This design was run with a modified .lib file in place of the original IHP SG13G2 PDK's. Gate delays, capacitances and power were changed (see the excerpt below), so these are not the results of the original IHP SG13G2. The PDK's .lef, .gds and wire RC files are unchanged.

[src/rtl/reg_file_ext_if.sv]
// rtl/reg_file_ext_if.sv - bus bundle for reg_file_ext: two write ports, two read ports, PC load, clear control.
interface reg_file_ext_if #(
  parameter int N = 32,
  parameter int R = 16
);
  localparam int AW = $clog2(R);

  logic          we3;
  logic [AW-1:0] a3;
  logic [N-1:0]  wd3;
  logic          we4;
  logic [AW-1:0] a4;
  logic [N-1:0]  wd4;
  logic [AW-1:0] a1;
  logic [AW-1:0] a2;
  logic [N-1:0]  rd1;
  logic [N-1:0]  rd2;
  logic [N-1:0]  pc_in;
  logic          clr_req;
  logic          busy;

  modport master (
    output we3, a3, wd3, we4, a4, wd4, a1, a2, pc_in, clr_req,
    input  rd1, rd2, busy
  );

  modport slave (
    input  we3, a3, wd3, we4, a4, wd4, a1, a2, pc_in, clr_req,
    output rd1, rd2, busy
  );
endinterface

[src/rtl/reg_file_ext.sv]
// rtl/reg_file_ext.sv - dual-write register file with write bypass, PC register and sequential clear FSM.
module reg_file_ext #(
  parameter int N = 32,
  parameter int R = 16
) (
  input  logic           clk,
  input  logic           rst,
  reg_file_ext_if.slave  bus
);
  localparam int AW = $clog2(R);
  localparam logic [AW-1:0] PC_ADDR = AW'(R - 1);
  localparam logic [AW-1:0] LAST_GP = AW'(R - 2);

  typedef enum logic {IDLE, CLEAR} state_t;

  state_t        state_q, state_d;
  logic [AW-1:0] cnt_q, cnt_d;
  logic          busy_q, busy_d;
  logic [N-1:0]  regs_q [R];

  logic wr_a, wr_b;

  // Writes to the PC slot are dropped; this also keeps them out of the bypass path.
  assign wr_a = bus.we3 && (bus.a3 != PC_ADDR) && (state_q == IDLE);
  assign wr_b = bus.we4 && (bus.a4 != PC_ADDR) && (state_q == IDLE);

  always_comb begin
    state_d = state_q;
    cnt_d   = cnt_q;
    case (state_q)
      IDLE: begin
        if (bus.clr_req) begin
          state_d = CLEAR;
          cnt_d   = '0;
        end
      end
      CLEAR: begin
        if (cnt_q == LAST_GP) begin
          state_d = IDLE;
          cnt_d   = '0;
        end else begin
          cnt_d = cnt_q + AW'(1);
        end
      end
      default: begin
        state_d = IDLE;
        cnt_d   = '0;
      end
    endcase
    busy_d = (state_d == CLEAR);
  end

  always_ff @(posedge clk or posedge rst) begin
    if (rst) begin
      state_q <= IDLE;
      cnt_q   <= '0;
      busy_q  <= 1'b0;
    end else begin
      state_q <= state_d;
      cnt_q   <= cnt_d;
      busy_q  <= busy_d;
    end
  end

  always_ff @(posedge clk or posedge rst) begin
    if (rst) begin
      for (int i = 0; i < R; i++) regs_q[i] <= '0;
    end else begin
      regs_q[R-1] <= bus.pc_in;
      for (int i = 0; i < R - 1; i++) begin
        if ((state_q == CLEAR) && (cnt_q == AW'(i)))
          regs_q[i] <= '0;
        else if (wr_b && (bus.a4 == AW'(i)))
          regs_q[i] <= bus.wd4;
        else if (wr_a && (bus.a3 == AW'(i)))
          regs_q[i] <= bus.wd3;
      end
    end
  end

  always_comb begin
    bus.rd1 = regs_q[bus.a1];
    if (wr_b && (bus.a4 == bus.a1))      bus.rd1 = bus.wd4;
    else if (wr_a && (bus.a3 == bus.a1)) bus.rd1 = bus.wd3;

    bus.rd2 = regs_q[bus.a2];
    if (wr_b && (bus.a4 == bus.a2))      bus.rd2 = bus.wd4;
    else if (wr_a && (bus.a3 == bus.a2)) bus.rd2 = bus.wd3;
  end

  assign bus.busy = busy_q;
endmodule

[src/flat_wrapper.sv]
// flat-port wrapper written by rule: the top's interface ports become plain ports
module reg_file_ext_flat 
#(
  parameter int N = 32,
  parameter int R = 16
)
  (clk, rst, bus_we3, bus_a3, bus_wd3, bus_we4, bus_a4, bus_wd4, bus_a1, bus_a2, bus_pc_in, bus_clr_req, bus_rd1, bus_rd2, bus_busy);
  reg_file_ext_if #(.N(N), .R(R)) bus_i ();
  input  logic clk;
  input  logic rst;
  input wire logic [$bits(bus_i.we3)-1:0] bus_we3;
  input wire logic [$bits(bus_i.a3)-1:0] bus_a3;
  input wire logic [$bits(bus_i.wd3)-1:0] bus_wd3;
  input wire logic [$bits(bus_i.we4)-1:0] bus_we4;
  input wire logic [$bits(bus_i.a4)-1:0] bus_a4;
  input wire logic [$bits(bus_i.wd4)-1:0] bus_wd4;
  input wire logic [$bits(bus_i.a1)-1:0] bus_a1;
  input wire logic [$bits(bus_i.a2)-1:0] bus_a2;
  input wire logic [$bits(bus_i.pc_in)-1:0] bus_pc_in;
  input wire logic [$bits(bus_i.clr_req)-1:0] bus_clr_req;
  output wire logic [$bits(bus_i.rd1)-1:0] bus_rd1;
  output wire logic [$bits(bus_i.rd2)-1:0] bus_rd2;
  output wire logic [$bits(bus_i.busy)-1:0] bus_busy;
  assign bus_i.we3 = bus_we3;
  assign bus_i.a3 = bus_a3;
  assign bus_i.wd3 = bus_wd3;
  assign bus_i.we4 = bus_we4;
  assign bus_i.a4 = bus_a4;
  assign bus_i.wd4 = bus_wd4;
  assign bus_i.a1 = bus_a1;
  assign bus_i.a2 = bus_a2;
  assign bus_i.pc_in = bus_pc_in;
  assign bus_i.clr_req = bus_clr_req;
  assign bus_rd1 = bus_i.rd1;
  assign bus_rd2 = bus_i.rd2;
  assign bus_busy = bus_i.busy;
  reg_file_ext #(.N(N), .R(R)) u_core (.clk(clk), .rst(rst), .bus(bus_i));
endmodule
[config.mk]
export PLATFORM = ihp-sg13g2
export DESIGN_NAME = reg_file_ext_flat
export DESIGN_NICKNAME = d
export VERILOG_FILES = /design/src/rtl/reg_file_ext_if.sv /design/src/rtl/reg_file_ext.sv /design/src/flat_wrapper.sv
export SDC_FILE = /design/constraint.sdc
export NUM_CORES = 2
export LEC_CHECK = 0
export ABC_AREA = 0
export BUFFER_PORTS_ARGS = -buffer_cell sg13g2_buf_2
export CAP_MARGIN = 20
export CORE_MARGIN = 25
export CORE_UTILIZATION = 45
export DETAILED_ROUTE_END_ITERATION = 6
export GPL_TIMING_DRIVEN = 0
export LIB_FILES = /design/modified/sg13g2_stdcell_typ_1p20V_25C.lib
export SKIP_CTS_REPAIR_TIMING = 1
export SLEW_MARGIN = 20
export SYNTH_ARGS = -nofsm -noshare
export SYNTH_HDL_FRONTEND = slang
export SYNTH_SLANG_ARGS = --single-unit
[constraint.sdc]
create_clock -name clk -period 11.1 [get_ports clk]
set_clock_uncertainty 0.1 [all_clocks]
set_input_delay 1.665 -clock clk [delete_from_list [all_inputs] [get_ports clk]]
set_output_delay 1.665 -clock clk [all_outputs]
set_load 0.1 [all_outputs]
[ihp-sg13g2_excerpts/config.mk]
# Excerpt of ihp-sg13g2/config.mk
# The design's config.mk overrides what is set with ?=.
export DONT_USE_CELLS += \
sg13g2_lgcp_1 \
sg13g2_sighold \
sg13g2_slgcp_1 \
sg13g2_dfrbp_2
export CORE_MARGIN ?= 17.5
export PLACE_DENSITY ?= 0.65
export MIN_ROUTING_LAYER    ?= Metal2
export MAX_ROUTING_LAYER    ?= Metal5
[ihp-sg13g2_excerpts/tech.lef]
# Excerpt of ihp-sg13g2/lef/sg13g2_tech.lef
LAYER Metal2
  TYPE ROUTING ;
  DIRECTION VERTICAL ;
  PITCH 0.48 ;
  WIDTH 0.20 ;
END Metal2
LAYER Metal3
  TYPE ROUTING ;
  DIRECTION HORIZONTAL ;
  PITCH 0.42 ;
  WIDTH 0.20 ;
END Metal3
LAYER Metal4
  TYPE ROUTING ;
  DIRECTION VERTICAL ;
  PITCH 0.48 ;
  WIDTH 0.20 ;
END Metal4
LAYER Metal5
  TYPE ROUTING ;
  DIRECTION HORIZONTAL ;
  PITCH 0.42 ;
  WIDTH 0.20 ;
END Metal5
# Excerpt of ihp-sg13g2/lef/sg13g2_stdcell.lef
SITE CoreSite
  CLASS CORE ;
  SIZE 0.48 BY 3.78 ;
END CoreSite
[ihp-sg13g2_excerpts/setRC.tcl]
# Excerpt of ihp-sg13g2/setRC.tcl
# Resistance in kohm and capacitance in pF, per um of wire. Final timing uses extracted values instead.
set_layer_rc -layer Metal2 -resistance 2.53519E-03 -capacitance 1.69121E-04
set_layer_rc -layer Metal3 -resistance 1.54329E-03 -capacitance 1.82832E-04
set_layer_rc -layer Metal4 -resistance 6.31424E-04 -capacitance 1.66454E-04
set_layer_rc -layer Metal5 -resistance 6.84051E-04 -capacitance 8.57431E-05
set_wire_rc -signal -resistance 2.07259E-03 -capacitance 1.73072E-04
set_wire_rc -clock -resistance 2.48603E-03 -capacitance 1.44812E-04
[ihp-sg13g2_excerpts/modified/cells.lib]
/* modified .lib (not the original values) */
/* An excerpt, not the whole library; the values are the modified ones that the flow read. It holds,
   for a selection of cell families, the type with the most total area after synthesis. Some cells
   of the worst setup path after synthesis are included. Delay tables are given for some arcs of
   that path, cut to the rows and columns near its slews and loads. Where several tables fit an
   arc's edges, the slowest sets its delay; tables that set no delay on this path are left out. The
   other tables are samples, cut to their first index points. Everything else is left out. */
/* /design/modified/sg13g2_stdcell_typ_1p20V_25C.lib (modified) */
library (sg13g2_stdcell_typ_1p20V_25C) {
  delay_model : table_lookup;
  capacitive_load_unit (1,pf);
  leakage_power_unit : "1pW";
  time_unit : "1ns";
  voltage_unit : "1V";
  nom_voltage : 1.2;
  power_lut_template (POWER_7x7ds1) {
    variable_1 : input_transition_time;
    variable_2 : total_output_net_capacitance;
  }
  lu_table_template (TIMING_DELAY_7x7ds1) {
    variable_1 : input_net_transition;
    variable_2 : total_output_net_capacitance;
  }
  power_lut_template (passive_POWER_7x1ds1) {
    variable_1 : input_transition_time;
  }
  cell (sg13g2_a21o_1) {
    area : 12.7008;
    cell_leakage_power : 213.7;
    pin (X) {
      direction : "output";
      function : "((A1*A2)+B1)";
    }
    pin (A1) {
      direction : "input";
      capacitance : 0.00214689;
      rise_capacitance : 0.00214088;
      fall_capacitance : 0.0021529;
    }
    pin (A2) {
      direction : "input";
      capacitance : 0.0022178;
      rise_capacitance : 0.0022526;
      fall_capacitance : 0.00218299;
    }
    pin (B1) {
      direction : "input";
      capacitance : 0.00207899;
      rise_capacitance : 0.00212981;
      fall_capacitance : 0.00202817;
    }
  }
  cell (sg13g2_a22oi_1) {
    area : 10.8486;
    pin (Y) {
      direction : "output";
      function : "!((A1*A2)+(B1*B2))";
      timing () {
        related_pin : "A2";
        timing_sense : negative_unate;
        timing_type : combinational;
        when : "(A1 * B1)";
        cell_rise (TIMING_DELAY_7x7ds1) {
          index_1 ("0.0186, 0.0966, 0.174");
          index_2 ("0.001, 0.0234");
          values ( \
            "0.0515688, 0.161423", \
            "0.0768072, 0.189799", \
            "0.0926066, 0.213619" \
          );
        }
      }
    }
    pin (A1) {
      direction : "input";
      capacitance : 0.00245185;
      rise_capacitance : 0.00243365;
      fall_capacitance : 0.00247005;
    }
    pin (A2) {
      direction : "input";
      capacitance : 0.0024456;
      rise_capacitance : 0.00248618;
      fall_capacitance : 0.00240502;
    }
    pin (B1) {
      direction : "input";
      capacitance : 0.00239992;
      rise_capacitance : 0.00250829;
      fall_capacitance : 0.00229155;
    }
    pin (B2) {
      direction : "input";
      capacitance : 0.00238216;
      rise_capacitance : 0.00243224;
      fall_capacitance : 0.00233208;
    }
  }
  cell (sg13g2_and2_1) {
    area : 9.072;
    cell_leakage_power : 227.056;
    pin (X) {
      direction : "output";
      function : "(A*B)";
      timing () {
        related_pin : "A";
        timing_sense : positive_unate;
        timing_type : combinational;
        cell_rise (TIMING_DELAY_7x7ds1) {
          index_1 ("0.0186, 0.0966, 0.174");
          index_2 ("0.001, 0.0234");
          values ( \
            "0.0590048, 0.120223", \
            "0.0876536, 0.149738", \
            "0.106454, 0.169274" \
          );
        }
      }
    }
    pin (A) {
      direction : "input";
      capacitance : 0.00177979;
      rise_capacitance : 0.00178106;
      fall_capacitance : 0.00177852;
    }
    pin (B) {
      direction : "input";
      capacitance : 0.00177528;
      rise_capacitance : 0.00181265;
      fall_capacitance : 0.00173792;
    }
  }
  cell (sg13g2_buf_2) {
    area : 9.072;
    cell_leakage_power : 210.592;
    pin (X) {
      direction : "output";
      function : "A";
      timing () {
        related_pin : "A";
        timing_sense : positive_unate;
        timing_type : combinational;
        cell_rise (TIMING_DELAY_7x7ds1) {
          index_1 ("0.0186, 0.0966");
          index_2 ("0.001, 0.0468, 0.078, 0.1296");
          values ( \
            "0.0515828, 0.116106, 0.15637, 0.222565", \
            "0.0860277, 0.151545, 0.191765, 0.257914" \
          );
        }
      }
    }
    pin (A) {
      direction : "input";
      capacitance : 0.00201683;
      rise_capacitance : 0.00205051;
      fall_capacitance : 0.00198315;
    }
  }
  cell (sg13g2_dfrbpq_1) {
    area : 48.9888;
    cell_leakage_power : 678.986;
    pin (Q) {
      direction : "output";
      function : "IQ";
      timing () {
        related_pin : "CLK";
        timing_sense : non_unate;
        timing_type : rising_edge;
        cell_rise (TIMING_DELAY_7x7ds1) {
          index_1 ("0.0186, 0.0966, 0.174");
          index_2 ("0.001, 0.0234, 0.039");
          values ( \
            "0.161001, 0.228203, 0.272818", \
            "0.199699, 0.267493, 0.312228", \
            "0.226139, 0.293807, 0.338531" \
          );
        }
      }
    }
    pin (CLK) {
      direction : "input";
      capacitance : 0.00246502;
      rise_capacitance : 0.00264272;
      fall_capacitance : 0.00225769;
      internal_power () {
        rise_power (passive_POWER_7x1ds1) {
          index_1 ("0.0186, 0.0966");
          values ( \
            "0.0117096, 0.0113001" \
          );
        }
      }
    }
    pin (D) {
      direction : "input";
      capacitance : 0.00126346;
      rise_capacitance : 0.00125448;
      fall_capacitance : 0.00127245;
    }
    pin (RESET_B) {
      direction : "input";
      capacitance : 0.00452713;
      rise_capacitance : 0.00453597;
      fall_capacitance : 0.00451976;
    }
    ff (IQ,IQN) {
      clear : "RESET_B'";
      clocked_on : "CLK";
      next_state : "D";
    }
  }
  cell (sg13g2_inv_1) {
    area : 5.4432;
    cell_leakage_power : 66.1534;
    pin (Y) {
      direction : "output";
      function : "!(A)";
      timing () {
        related_pin : "A";
        timing_sense : negative_unate;
        timing_type : combinational;
        cell_rise (TIMING_DELAY_7x7ds1) {
          index_1 ("0.0186, 0.0966, 0.174");
          index_2 ("0.001, 0.0234");
          values ( \
            "0.0226212, 0.0933866", \
            "0.0438167, 0.140117", \
            "0.0544052, 0.177133" \
          );
        }
      }
    }
    pin (A) {
      direction : "input";
      capacitance : 0.00240866;
      rise_capacitance : 0.00245213;
      fall_capacitance : 0.0023652;
    }
  }
  cell (sg13g2_mux4_1) {
    area : 38.1024;
    cell_leakage_power : 697.463;
    pin (X) {
      direction : "output";
      function : "(A0*(!S0*!S1))+(A1*(S0*!S1))+(A2*(!S0*S1))+(A3*(S0*S1))";
      timing () {
        related_pin : "S0";
        timing_sense : negative_unate;
        timing_type : combinational;
        when : "(A2 * !A3 * S1)";
        cell_fall (TIMING_DELAY_7x7ds1) {
          index_1 ("0.0186, 0.0966, 0.174, 0.3294");
          index_2 ("0.001, 0.0234");
          values ( \
            "0.202628, 0.28681", \
            "0.243805, 0.32784", \
            "0.270072, 0.354016", \
            "0.308722, 0.392467" \
          );
        }
      }
      internal_power () {
        related_pin : "S1";
        rise_power (POWER_7x7ds1) {
          index_1 ("0.0186, 0.0966");
          index_2 ("0.001, 0.0234");
          values ( \
            "0.00892376, 0.0092828", \
            "0.00927584, 0.00971072" \
          );
        }
      }
    }
    pin (A0) {
      direction : "input";
      capacitance : 0.00247634;
      rise_capacitance : 0.00251503;
      fall_capacitance : 0.00243764;
    }
    pin (A1) {
      direction : "input";
      capacitance : 0.00245617;
      rise_capacitance : 0.00249249;
      fall_capacitance : 0.00241986;
    }
    pin (A2) {
      direction : "input";
      capacitance : 0.00247513;
      rise_capacitance : 0.00251229;
      fall_capacitance : 0.00243798;
    }
    pin (A3) {
      direction : "input";
      capacitance : 0.0025301;
      rise_capacitance : 0.00256622;
      fall_capacitance : 0.00249398;
    }
    pin (S0) {
      direction : "input";
      capacitance : 0.00734141;
      rise_capacitance : 0.00874929;
      fall_capacitance : 0.00593354;
    }
    pin (S1) {
      direction : "input";
      capacitance : 0.00446606;
      rise_capacitance : 0.00451524;
      fall_capacitance : 0.00441689;
    }
  }
  cell (sg13g2_nand2_1) {
    area : 7.2576;
    cell_leakage_power : 102.369;
    pin (Y) {
      direction : "output";
      function : "!(A*B)";
      timing () {
        related_pin : "B";
        timing_sense : negative_unate;
        timing_type : combinational;
        cell_rise (TIMING_DELAY_7x7ds1) {
          index_1 ("0.0186, 0.0966, 0.174");
          index_2 ("0.001, 0.0234");
          values ( \
            "0.0370707, 0.126332", \
            "0.0731312, 0.186862", \
            "0.0923131, 0.23534" \
          );
        }
        cell_fall (TIMING_DELAY_7x7ds1) {
          index_1 ("0.0186, 0.0966, 0.174");
          index_2 ("0.001, 0.0234");
          values ( \
            "0.0490853, 0.179445", \
            "0.0835722, 0.231084", \
            "0.10356, 0.274903" \
          );
        }
      }
      internal_power () {
        related_pin : "B";
        rise_power (POWER_7x7ds1) {
          index_1 ("0.0186, 0.0966");
          index_2 ("0.001, 0.0234, 0.039");
          values ( \
            "0.00178388, 0.0019188, 0.00189623", \
            "0.00164437, 0.00179431, 0.00179907" \
          );
        }
      }
    }
    pin (A) {
      direction : "input";
      capacitance : 0.00242418;
      rise_capacitance : 0.00245922;
      fall_capacitance : 0.00238914;
    }
    pin (B) {
      direction : "input";
      capacitance : 0.00250162;
      rise_capacitance : 0.00260067;
      fall_capacitance : 0.00240257;
    }
  }
  cell (sg13g2_nand3_1) {
    area : 9.072;
    pin (Y) {
      direction : "output";
      function : "!(A*B*C)";
      timing () {
        related_pin : "A";
        timing_sense : negative_unate;
        timing_type : combinational;
        cell_fall (TIMING_DELAY_7x7ds1) {
          index_1 ("0.0186, 0.0966, 0.174");
          index_2 ("0.0648, 0.108");
          values ( \
            "0.597678, 0.957757", \
            "0.650506, 1.01088", \
            "0.702849, 1.06333" \
          );
        }
      }
    }
    pin (A) {
      direction : "input";
      capacitance : 0.00241901;
      rise_capacitance : 0.00244922;
      fall_capacitance : 0.00238879;
    }
    pin (B) {
      direction : "input";
      capacitance : 0.00252797;
      rise_capacitance : 0.00261652;
      fall_capacitance : 0.00243942;
    }
    pin (C) {
      direction : "input";
      capacitance : 0.0025025;
      rise_capacitance : 0.00260421;
      fall_capacitance : 0.0024008;
    }
  }
  cell (sg13g2_nor2b_1) {
    area : 9.072;
    cell_leakage_power : 255.306;
    pin (Y) {
      direction : "output";
      function : "!(A+!B_N)";
      timing () {
        related_pin : "A";
        timing_sense : negative_unate;
        timing_type : combinational;
        cell_rise (TIMING_DELAY_7x7ds1) {
          index_1 ("0.0186, 0.0966, 0.174");
          index_2 ("0.001, 0.0234, 0.039");
          values ( \
            "0.0515701, 0.245408, 0.377054", \
            "0.085051, 0.296906, 0.428719", \
            "0.1031, 0.345731, 0.479623" \
          );
        }
      }
    }
    pin (A) {
      direction : "input";
      capacitance : 0.00198797;
      rise_capacitance : 0.00203822;
      fall_capacitance : 0.00193771;
    }
    pin (B_N) {
      direction : "input";
      capacitance : 0.00154083;
      rise_capacitance : 0.00156137;
      fall_capacitance : 0.0015203;
    }
  }
  cell (sg13g2_o21ai_1) {
    area : 9.072;
    cell_leakage_power : 263.411;
    pin (Y) {
      direction : "output";
      function : "!((A1+A2)*B1)";
      timing () {
        related_pin : "A1";
        timing_sense : negative_unate;
        timing_type : combinational;
        cell_rise (TIMING_DELAY_7x7ds1) {
          index_1 ("0.0186, 0.0966, 0.174");
          index_2 ("0.001, 0.0234");
          values ( \
            "0.0808782, 0.270589", \
            "0.115371, 0.309799", \
            "0.1378, 0.343356" \
          );
        }
      }
    }
    pin (A1) {
      direction : "input";
      capacitance : 0.00259609;
      rise_capacitance : 0.00266742;
      fall_capacitance : 0.00252477;
    }
    pin (A2) {
      direction : "input";
      capacitance : 0.00257226;
      rise_capacitance : 0.00271621;
      fall_capacitance : 0.00242832;
    }
    pin (B1) {
      direction : "input";
      capacitance : 0.00247142;
      rise_capacitance : 0.00254071;
      fall_capacitance : 0.00240212;
    }
  }
  cell (sg13g2_or2_2) {
    area : 10.8864;
    cell_leakage_power : 311.02;
    pin (X) {
      direction : "output";
      function : "(A+B)";
      timing () {
        related_pin : "A";
        timing_sense : positive_unate;
        timing_type : combinational;
        cell_rise (TIMING_DELAY_7x7ds1) {
          index_1 ("0.0186, 0.0966, 0.174");
          index_2 ("0.001, 0.0468");
          values ( \
            "0.076564, 0.158915", \
            "0.12434, 0.207575", \
            "0.156977, 0.242676" \
          );
        }
      }
    }
    pin (A) {
      direction : "input";
      capacitance : 0.00189119;
      rise_capacitance : 0.00188216;
      fall_capacitance : 0.00190022;
    }
    pin (B) {
      direction : "input";
      capacitance : 0.0017584;
      rise_capacitance : 0.00179874;
      fall_capacitance : 0.00171804;
    }
  }
  cell (sg13g2_xor2_1) {
    area : 14.5152;
    cell_leakage_power : 330.822;
    pin (X) {
      direction : "output";
      function : "(A^B)";
      timing () {
        related_pin : "A";
        timing_sense : non_unate;
        timing_type : combinational;
        cell_rise (TIMING_DELAY_7x7ds1) {
          index_1 ("0.0186, 0.0966, 0.174");
          index_2 ("0.001, 0.0234, 0.039");
          values ( \
            "0.060488, 0.196387, 0.289464", \
            "0.0899598, 0.23048, 0.32386", \
            "0.107996, 0.259179, 0.35334" \
          );
        }
      }
    }
    pin (A) {
      direction : "input";
      capacitance : 0.00407914;
      rise_capacitance : 0.00412769;
      fall_capacitance : 0.00403058;
    }
    pin (B) {
      direction : "input";
      capacitance : 0.00364628;
      rise_capacitance : 0.00370391;
      fall_capacitance : 0.00358866;
    }
  }
}
Results with the modified .lib:
# [Word-level counts from Yosys, hierarchy flattened]
# Index checks and enable logic that the tools add are counted.
[totals] word_cells=205 output_inout_bits=65 in_bits=117 reg_bits=517
[classes] n_bitwise=3 muxes=61 n_reduce_logical=71 addsub=1 n_eq_ne=49 n_lt_le_gt_ge=2
[ops] cell="two-way mux 32 bit" count=53
[ops] cell="binary-select mux 32 bit (select 4 bit)" count=2
[ops] cell="== test 4 bit (second input constant)" count=21
[ops] cell="logical AND 1 bit" count=53
[ops] cell="== test 4 x 3 -> 1 bit (second input constant)" count=12
[ops] cell="nonzero test 3 bit" count=15
[ops] cell="== test 4 x 2 -> 1 bit (second input constant)" count=6
[ops] cell="== test 4 bit" count=4
[ops] cell="== test 4 x 1 -> 1 bit (second input constant)" count=3
[ops] cell="logical NOT 4 bit" count=3
[ops] cell=">= comparator 5 bit (second input constant)" count=2
[ops] cell="NOT 4 -> 5 bit" count=2
[ops] cell="two-way mux 4 bit" count=2
[ops] cell="inequality test 4 bit (second input constant)" count=2
[ops] cell="one-hot mux 4 bit (2 select lines)" count=1
[ops] cell="adder 4 x 1 -> 4 bit (second input constant)" count=1
[ops] cell="two-way mux 1 bit" count=2
[ops] cell="inequality test 2 bit (second input constant)" count=1
[ops] cell="one-hot mux 1 bit (2 select lines)" count=1
[ops] cell="NOT 1 bit" count=1

# [Depth between registers and ports, before layout]
[depth] depth_word=7 depth_mapped=11 ltp_nobuf=5

# [Worst setup path after synthesis]
# OpenSTA, ideal clock, no wires.
[synth_timing] path_type="input port to output port" from="input bus_a2[0]" to="output bus_rd2[17]" arrival_ps=3386 n_path_buf=3 stages=8 slack_ps=5949 required_time_ps=9335 path_cell_list="buf_2 -> buf_2 -> buf_2 -> mux4_1 -> a22oi_1 -> nand2_1 -> nand2_1 -> nand3_1"
[synth_via] elab_chain_cells=6 elab_cells_between_ends=10 cone_classes="2 x eq/ne; 5 x mux; 1 x bitwise; 2 x reduce/logical"
[synth_rtl] item="start: declaration" line="flat_wrapper.sv:18" text="input wire logic [$bits(bus_i.a2)-1:0] bus_a2;"
[synth_rtl] item="NOT 4 -> 5 bit (not written as such)" line="reg_file_ext.sv:86" text="bus.rd2 = regs_q[bus.a2];"
[synth_rtl] item="binary-select mux 32 bit (select 4 bit)" line="reg_file_ext.sv:86"
[synth_rtl] item="two-way mux 32 bit (not written as such) (2 in a row)" line="reg_file_ext.sv:86"
[synth_rtl] item="two-way mux 32 bit" line="reg_file_ext.sv:88" text="else if (wr_a && (bus.a3 == bus.a2)) bus.rd2 = bus.wd3;"
[synth_rtl] item="two-way mux 32 bit *" line="reg_file_ext.sv:87" text="if (wr_b && (bus.a4 == bus.a2)) bus.rd2 = bus.wd4;"
[synth_rtl] item="end: declaration" line="flat_wrapper.sv:22" text="output wire logic [$bits(bus_i.rd2)-1:0] bus_rd2;"
# Every way passes the cells marked *; elsewhere a longest branch is shown, timed or not. The select of a mux whose other input is x is not followed.

# [Final worst setup path]
[layout_timing] from="input bus_a2[2]" to="output bus_rd2[30]"
# Same word-level chain as after synthesis.

# [Cells and area after synthesis, for the excerpt's cell types]
[synth_cell_usage] lib_cell="dfrbpq_1" count=517 area_um2=25327.2
[synth_cell_usage] lib_cell="mux4_1" count=256 area_um2=9754.2
[synth_cell_usage] lib_cell="nand2_1" count=1157 area_um2=8397.0
[synth_cell_usage] lib_cell="a21o_1" count=481 area_um2=6109.1
[synth_cell_usage] lib_cell="buf_2" count=261 area_um2=2367.8
[synth_cell_usage] lib_cell="a22oi_1" count=130 area_um2=1410.3
[synth_cell_usage] lib_cell="nand3_1" count=142 area_um2=1288.2
[synth_cell_usage] lib_cell="xor2_1" count=14 area_um2=203.2
[synth_cell_usage] lib_cell="nor2b_1" count=17 area_um2=154.2
[synth_cell_usage] lib_cell="and2_1" count=15 area_um2=136.1
[synth_cell_usage] lib_cell="o21ai_1" count=5 area_um2=45.4
[synth_cell_usage] lib_cell="inv_1" count=7 area_um2=38.1
[synth_cell_usage] lib_cell="or2_2" count=1 area_um2=10.9
[synth_cell_usage] lib_cell="other types (20)" count=851 area_um2=9344.2
[synth_cell_usage] lib_cell="total" count=3854 area_um2=64585.9

# [Slew, load and delay along the worst setup path after synthesis]
# OpenSTA, ideal clock, no wires.
[synth_path_start] path_type="input port to output port" input_arrival_ns=1.6650
[synth_path_arcs] lib_cell="buf_2" arc="A->X" edge_in_out="rise->rise" in_slew_ns=0.0000 fanout=2 load_pF=0.0057 cell_delay_ns=0.0499
[synth_path_arcs] lib_cell="buf_2" arc="A->X" edge_in_out="rise->rise" in_slew_ns=0.0213 fanout=10 load_pF=0.0345 cell_delay_ns=0.1000
[synth_path_arcs] lib_cell="buf_2" arc="A->X" edge_in_out="rise->rise" in_slew_ns=0.0738 fanout=10 load_pF=0.0875 cell_delay_ns=0.1936
[synth_path_arcs] lib_cell="mux4_1" arc="S0->X" edge_in_out="rise->fall" in_slew_ns=0.1715 fanout=1 load_pF=0.0024 cell_delay_ns=0.2745
[synth_path_arcs] lib_cell="a22oi_1" arc="A2->Y" edge_in_out="fall->rise" in_slew_ns=0.0400 fanout=1 load_pF=0.0026 cell_delay_ns=0.0664
[synth_path_arcs] lib_cell="nand2_1" arc="B->Y" edge_in_out="rise->fall" in_slew_ns=0.0548 fanout=1 load_pF=0.0024 cell_delay_ns=0.0737
[synth_path_arcs] lib_cell="nand2_1" arc="B->Y" edge_in_out="fall->rise" in_slew_ns=0.0466 fanout=1 load_pF=0.0024 cell_delay_ns=0.0563
[synth_path_arcs] lib_cell="nand3_1" arc="A->Y" edge_in_out="rise->fall" in_slew_ns=0.0408 fanout=1 load_pF=0.1000 cell_delay_ns=0.9062
[synth_capture] arrival_ns=3.3857 required_time_ns=9.3350 slack_ns=5.9493

Results with the modified .lib:
==> out/metrics.cfg <==
[detailed_routing]
ant_nets = 0
avgRoutedWirePerCell_um = 56.4
wl_um = 254000
vias = 36600
drc_errors = 0
firstDrtPassIters = 5
via_per_inst = 8.15
drt_iter0_drc = 4407

[cts]
clkSinkCount = 517
clkTransAtPathRegs_ns = 0.02
cts_max_path_buffers = 3
cts_buffers = 82
clock_latency_ns = 0.29
cts_root_buf = buf_16
cts_tree = built
ctsHtreeMaxLevel = 4

[yosys]
synth_area_mm2 = 0.0646
synth_nets = 3971
synth.most_common_cell = nand2_1
yosysUniqueCellTypes = 33
syn_inst = 3854
synth_commonest_cells = 1157 x nand2_1, 517 x dfrbpq_1, 496 x a21oi_1
yosysWarnings = 1
synth.area.top_cells = dfrbpq_1 39%, mux4_1 15%, nand2_1 13%, a21o_1 9.5%, a21oi_1 7.0%
synth_top_area_cell = dfrbpq_1
yosysTopAreaCellShare = 0.392
ys_seq_area_frac = 0.392
postSynthAreaPerCell_um2 = 16.8
synth_seq_cells = 517
synthFlopType = dfrbpq_1

[global_route]
grt_pass1_vias = 34300
grtUsageTotal = 0.173
grt_antenna_before_repair = 3
grt_pass1_wl_um = 336000
grt_max_degree = 17
grt-ovfl-total = 0

[timing]
worst_pin_slew_ns = 0.717
finalSetupViolCount = 0
fmax_ghz = 0.169
setup_tns_ns = 0
drv_slew = 0
period_share = 0.534
rsz0062_at_grt = no
fin_ws_ns = 5.17
drv_fanout = 1
timing.final.hold_violations = 0
maxSlewHeadroom = 0.714
fin_crit_ns = 5.93

[placed_design]
dp_slack_ns = 5.25
routabilityCongestion = 0.571
io_buffer_count = 100
hpwl_um = 199000

[critical_path]
worstSetupEndpointType = primary output
crit_path_cell_trace = buf_1 -> buf_4 -> buf_4 -> buf_1 -> buf_2 -> buf_1 -> mux4_1 -> a22oi_1 -> nand2_1 -> nand2_1 -> nand3_1 -> buf_2
cp.arrival_ns = 4.16
reg2reg_slack_ns = 9.01
crit_required_ns = 9.34
rr_worst_depth = 12
crit_top_cell = buf_1
setup.worst_path.start_class = input pin
critPathKind = input pin to primary output
cp_max_fo = 8
slowest_stage = buf_1
slowest_delay_ns = 0.50

[run_status]
violations = fanout limit
status = complete, but fails checks

[power_and_ir_drop]
p_leak_nw = 7300
cellPowerDensity_mw_per_mm2 = 96.1
ir_drop_uv = 3570

[floorplan]
die_x_um = 429
row_count = 99
io_pins = 182
start_util = 0.456
tap_cells = 0
core_region_area_mm2 = 0.142
die_y_um = 429
dieArea_mm2 = 0.184

[cells_and_area]
num_antenna_cells = 0
areaGrowthSynthToFinish_pct = 13.2
nets = 4595
drive_gt1_frac = 0.141

[hold_path]
hold_depth = 1
hold_path.class = flip-flop to flip-flop

[flow_run]
cap_violations = 0

==> logic make-up (layout without fill, tap and decap cells) <==
family | Yosys count | after routing | synth area share
buffers and inverters | 550 | 1189 | 0.0986
and+or+nand+nor | 1388 | 1388 | 0.164
xor gates and xnor gates | 16 | 16 | 0.00360
DFF | 517 | 517 | 0.392
AOI/OAI and AO/OA | 1127 | 1127 | 0.190
muxes | 256 | 256 | 0.151
==> state kept, by name (all words and copies together), names as in the netlist <==
name / flops
u_core.regs_q: 512
u_core.cnt_q: 4
u_core.state_q: 1
==> per-stage QoR <==
stage               hold slack [ns]  area (um^2)  cells   util  power, mW
floorplan                     0.185        64600   3854      -       4.30
global placement              0.192        65500   3954  0.463       4.72
detailed placement            0.198        68700   4394  0.485       4.70
CTS                           0.204        73100   4493  0.516       6.95
global route                  0.212        73100   4493  0.516       7.13
finish                        0.203        73100   4493  0.516       7.03
==> cell usage in the layout (no fill, tap or decap), types with 115 or more instances in the layout <==
master    instances
nand2_1        1157
buf_1           566
dfrbpq_1        517
a21oi_1         496
a21o_1          481
buf_2           361
mux4_1          256
nand3_1         142
a22oi_1         130
buf_16          115
==> worst paths after layout <==
kind                                    start                 end
max in group asynchronous                 rst  u_core.regs_q[366]
max                                 bus_a2[2]         bus_rd2[30]
min in group asynchronous                 rst  u_core.regs_q[479]
max reg2reg                    u_core.state_q  u_core.regs_q[433]
min                        u_core.regs_q[239]  u_core.regs_q[239]
min reg2reg                u_core.regs_q[239]  u_core.regs_q[239]
==> final cells by class <==
class                      count  area (um^2)
inverter                       8         45.4
timing repair buffer         540         4100
clock buffer                  97         4400
multi-input combinational   2787        32900
sequential                   517        25300
clock inverter                 2         12.7
buffer                       542         6320
fill                        7831        68400
==> worst max-delay path, delay by kind of cell <==
| family | cells | cell delay, ns |
|---|---|---|
| buffers and inverters | 7 | 1.68 |
| multiplexers | 1 | 0.24 |
| AND/OR/NAND/NOR | 3 | 0.47 |
| AO/OA/AOI/OAI | 1 | 0.09 |
==> where the power goes <==
part	switching (mW)	internal, mW
Sequential	0.179	3.20
Combinational	0.697	0.656
Clock	0.579	1.71
Total	1.45	5.57
==> layer usage <==
layer | share of wire | global-route usage | wire length [um] | vias up
Metal1 | - | - | - | 15400
Metal2 | 0.38 | 0.355 | 95100 | 17400
Metal3 | 0.44 | 0.276 | 110000 | 3399
Metal4 | 0.16 | 0.0622 | 41600 | 414
Metal5 | 0.025 | 0.00966 | 6300 | -
(Power assumes the default switching activity.)
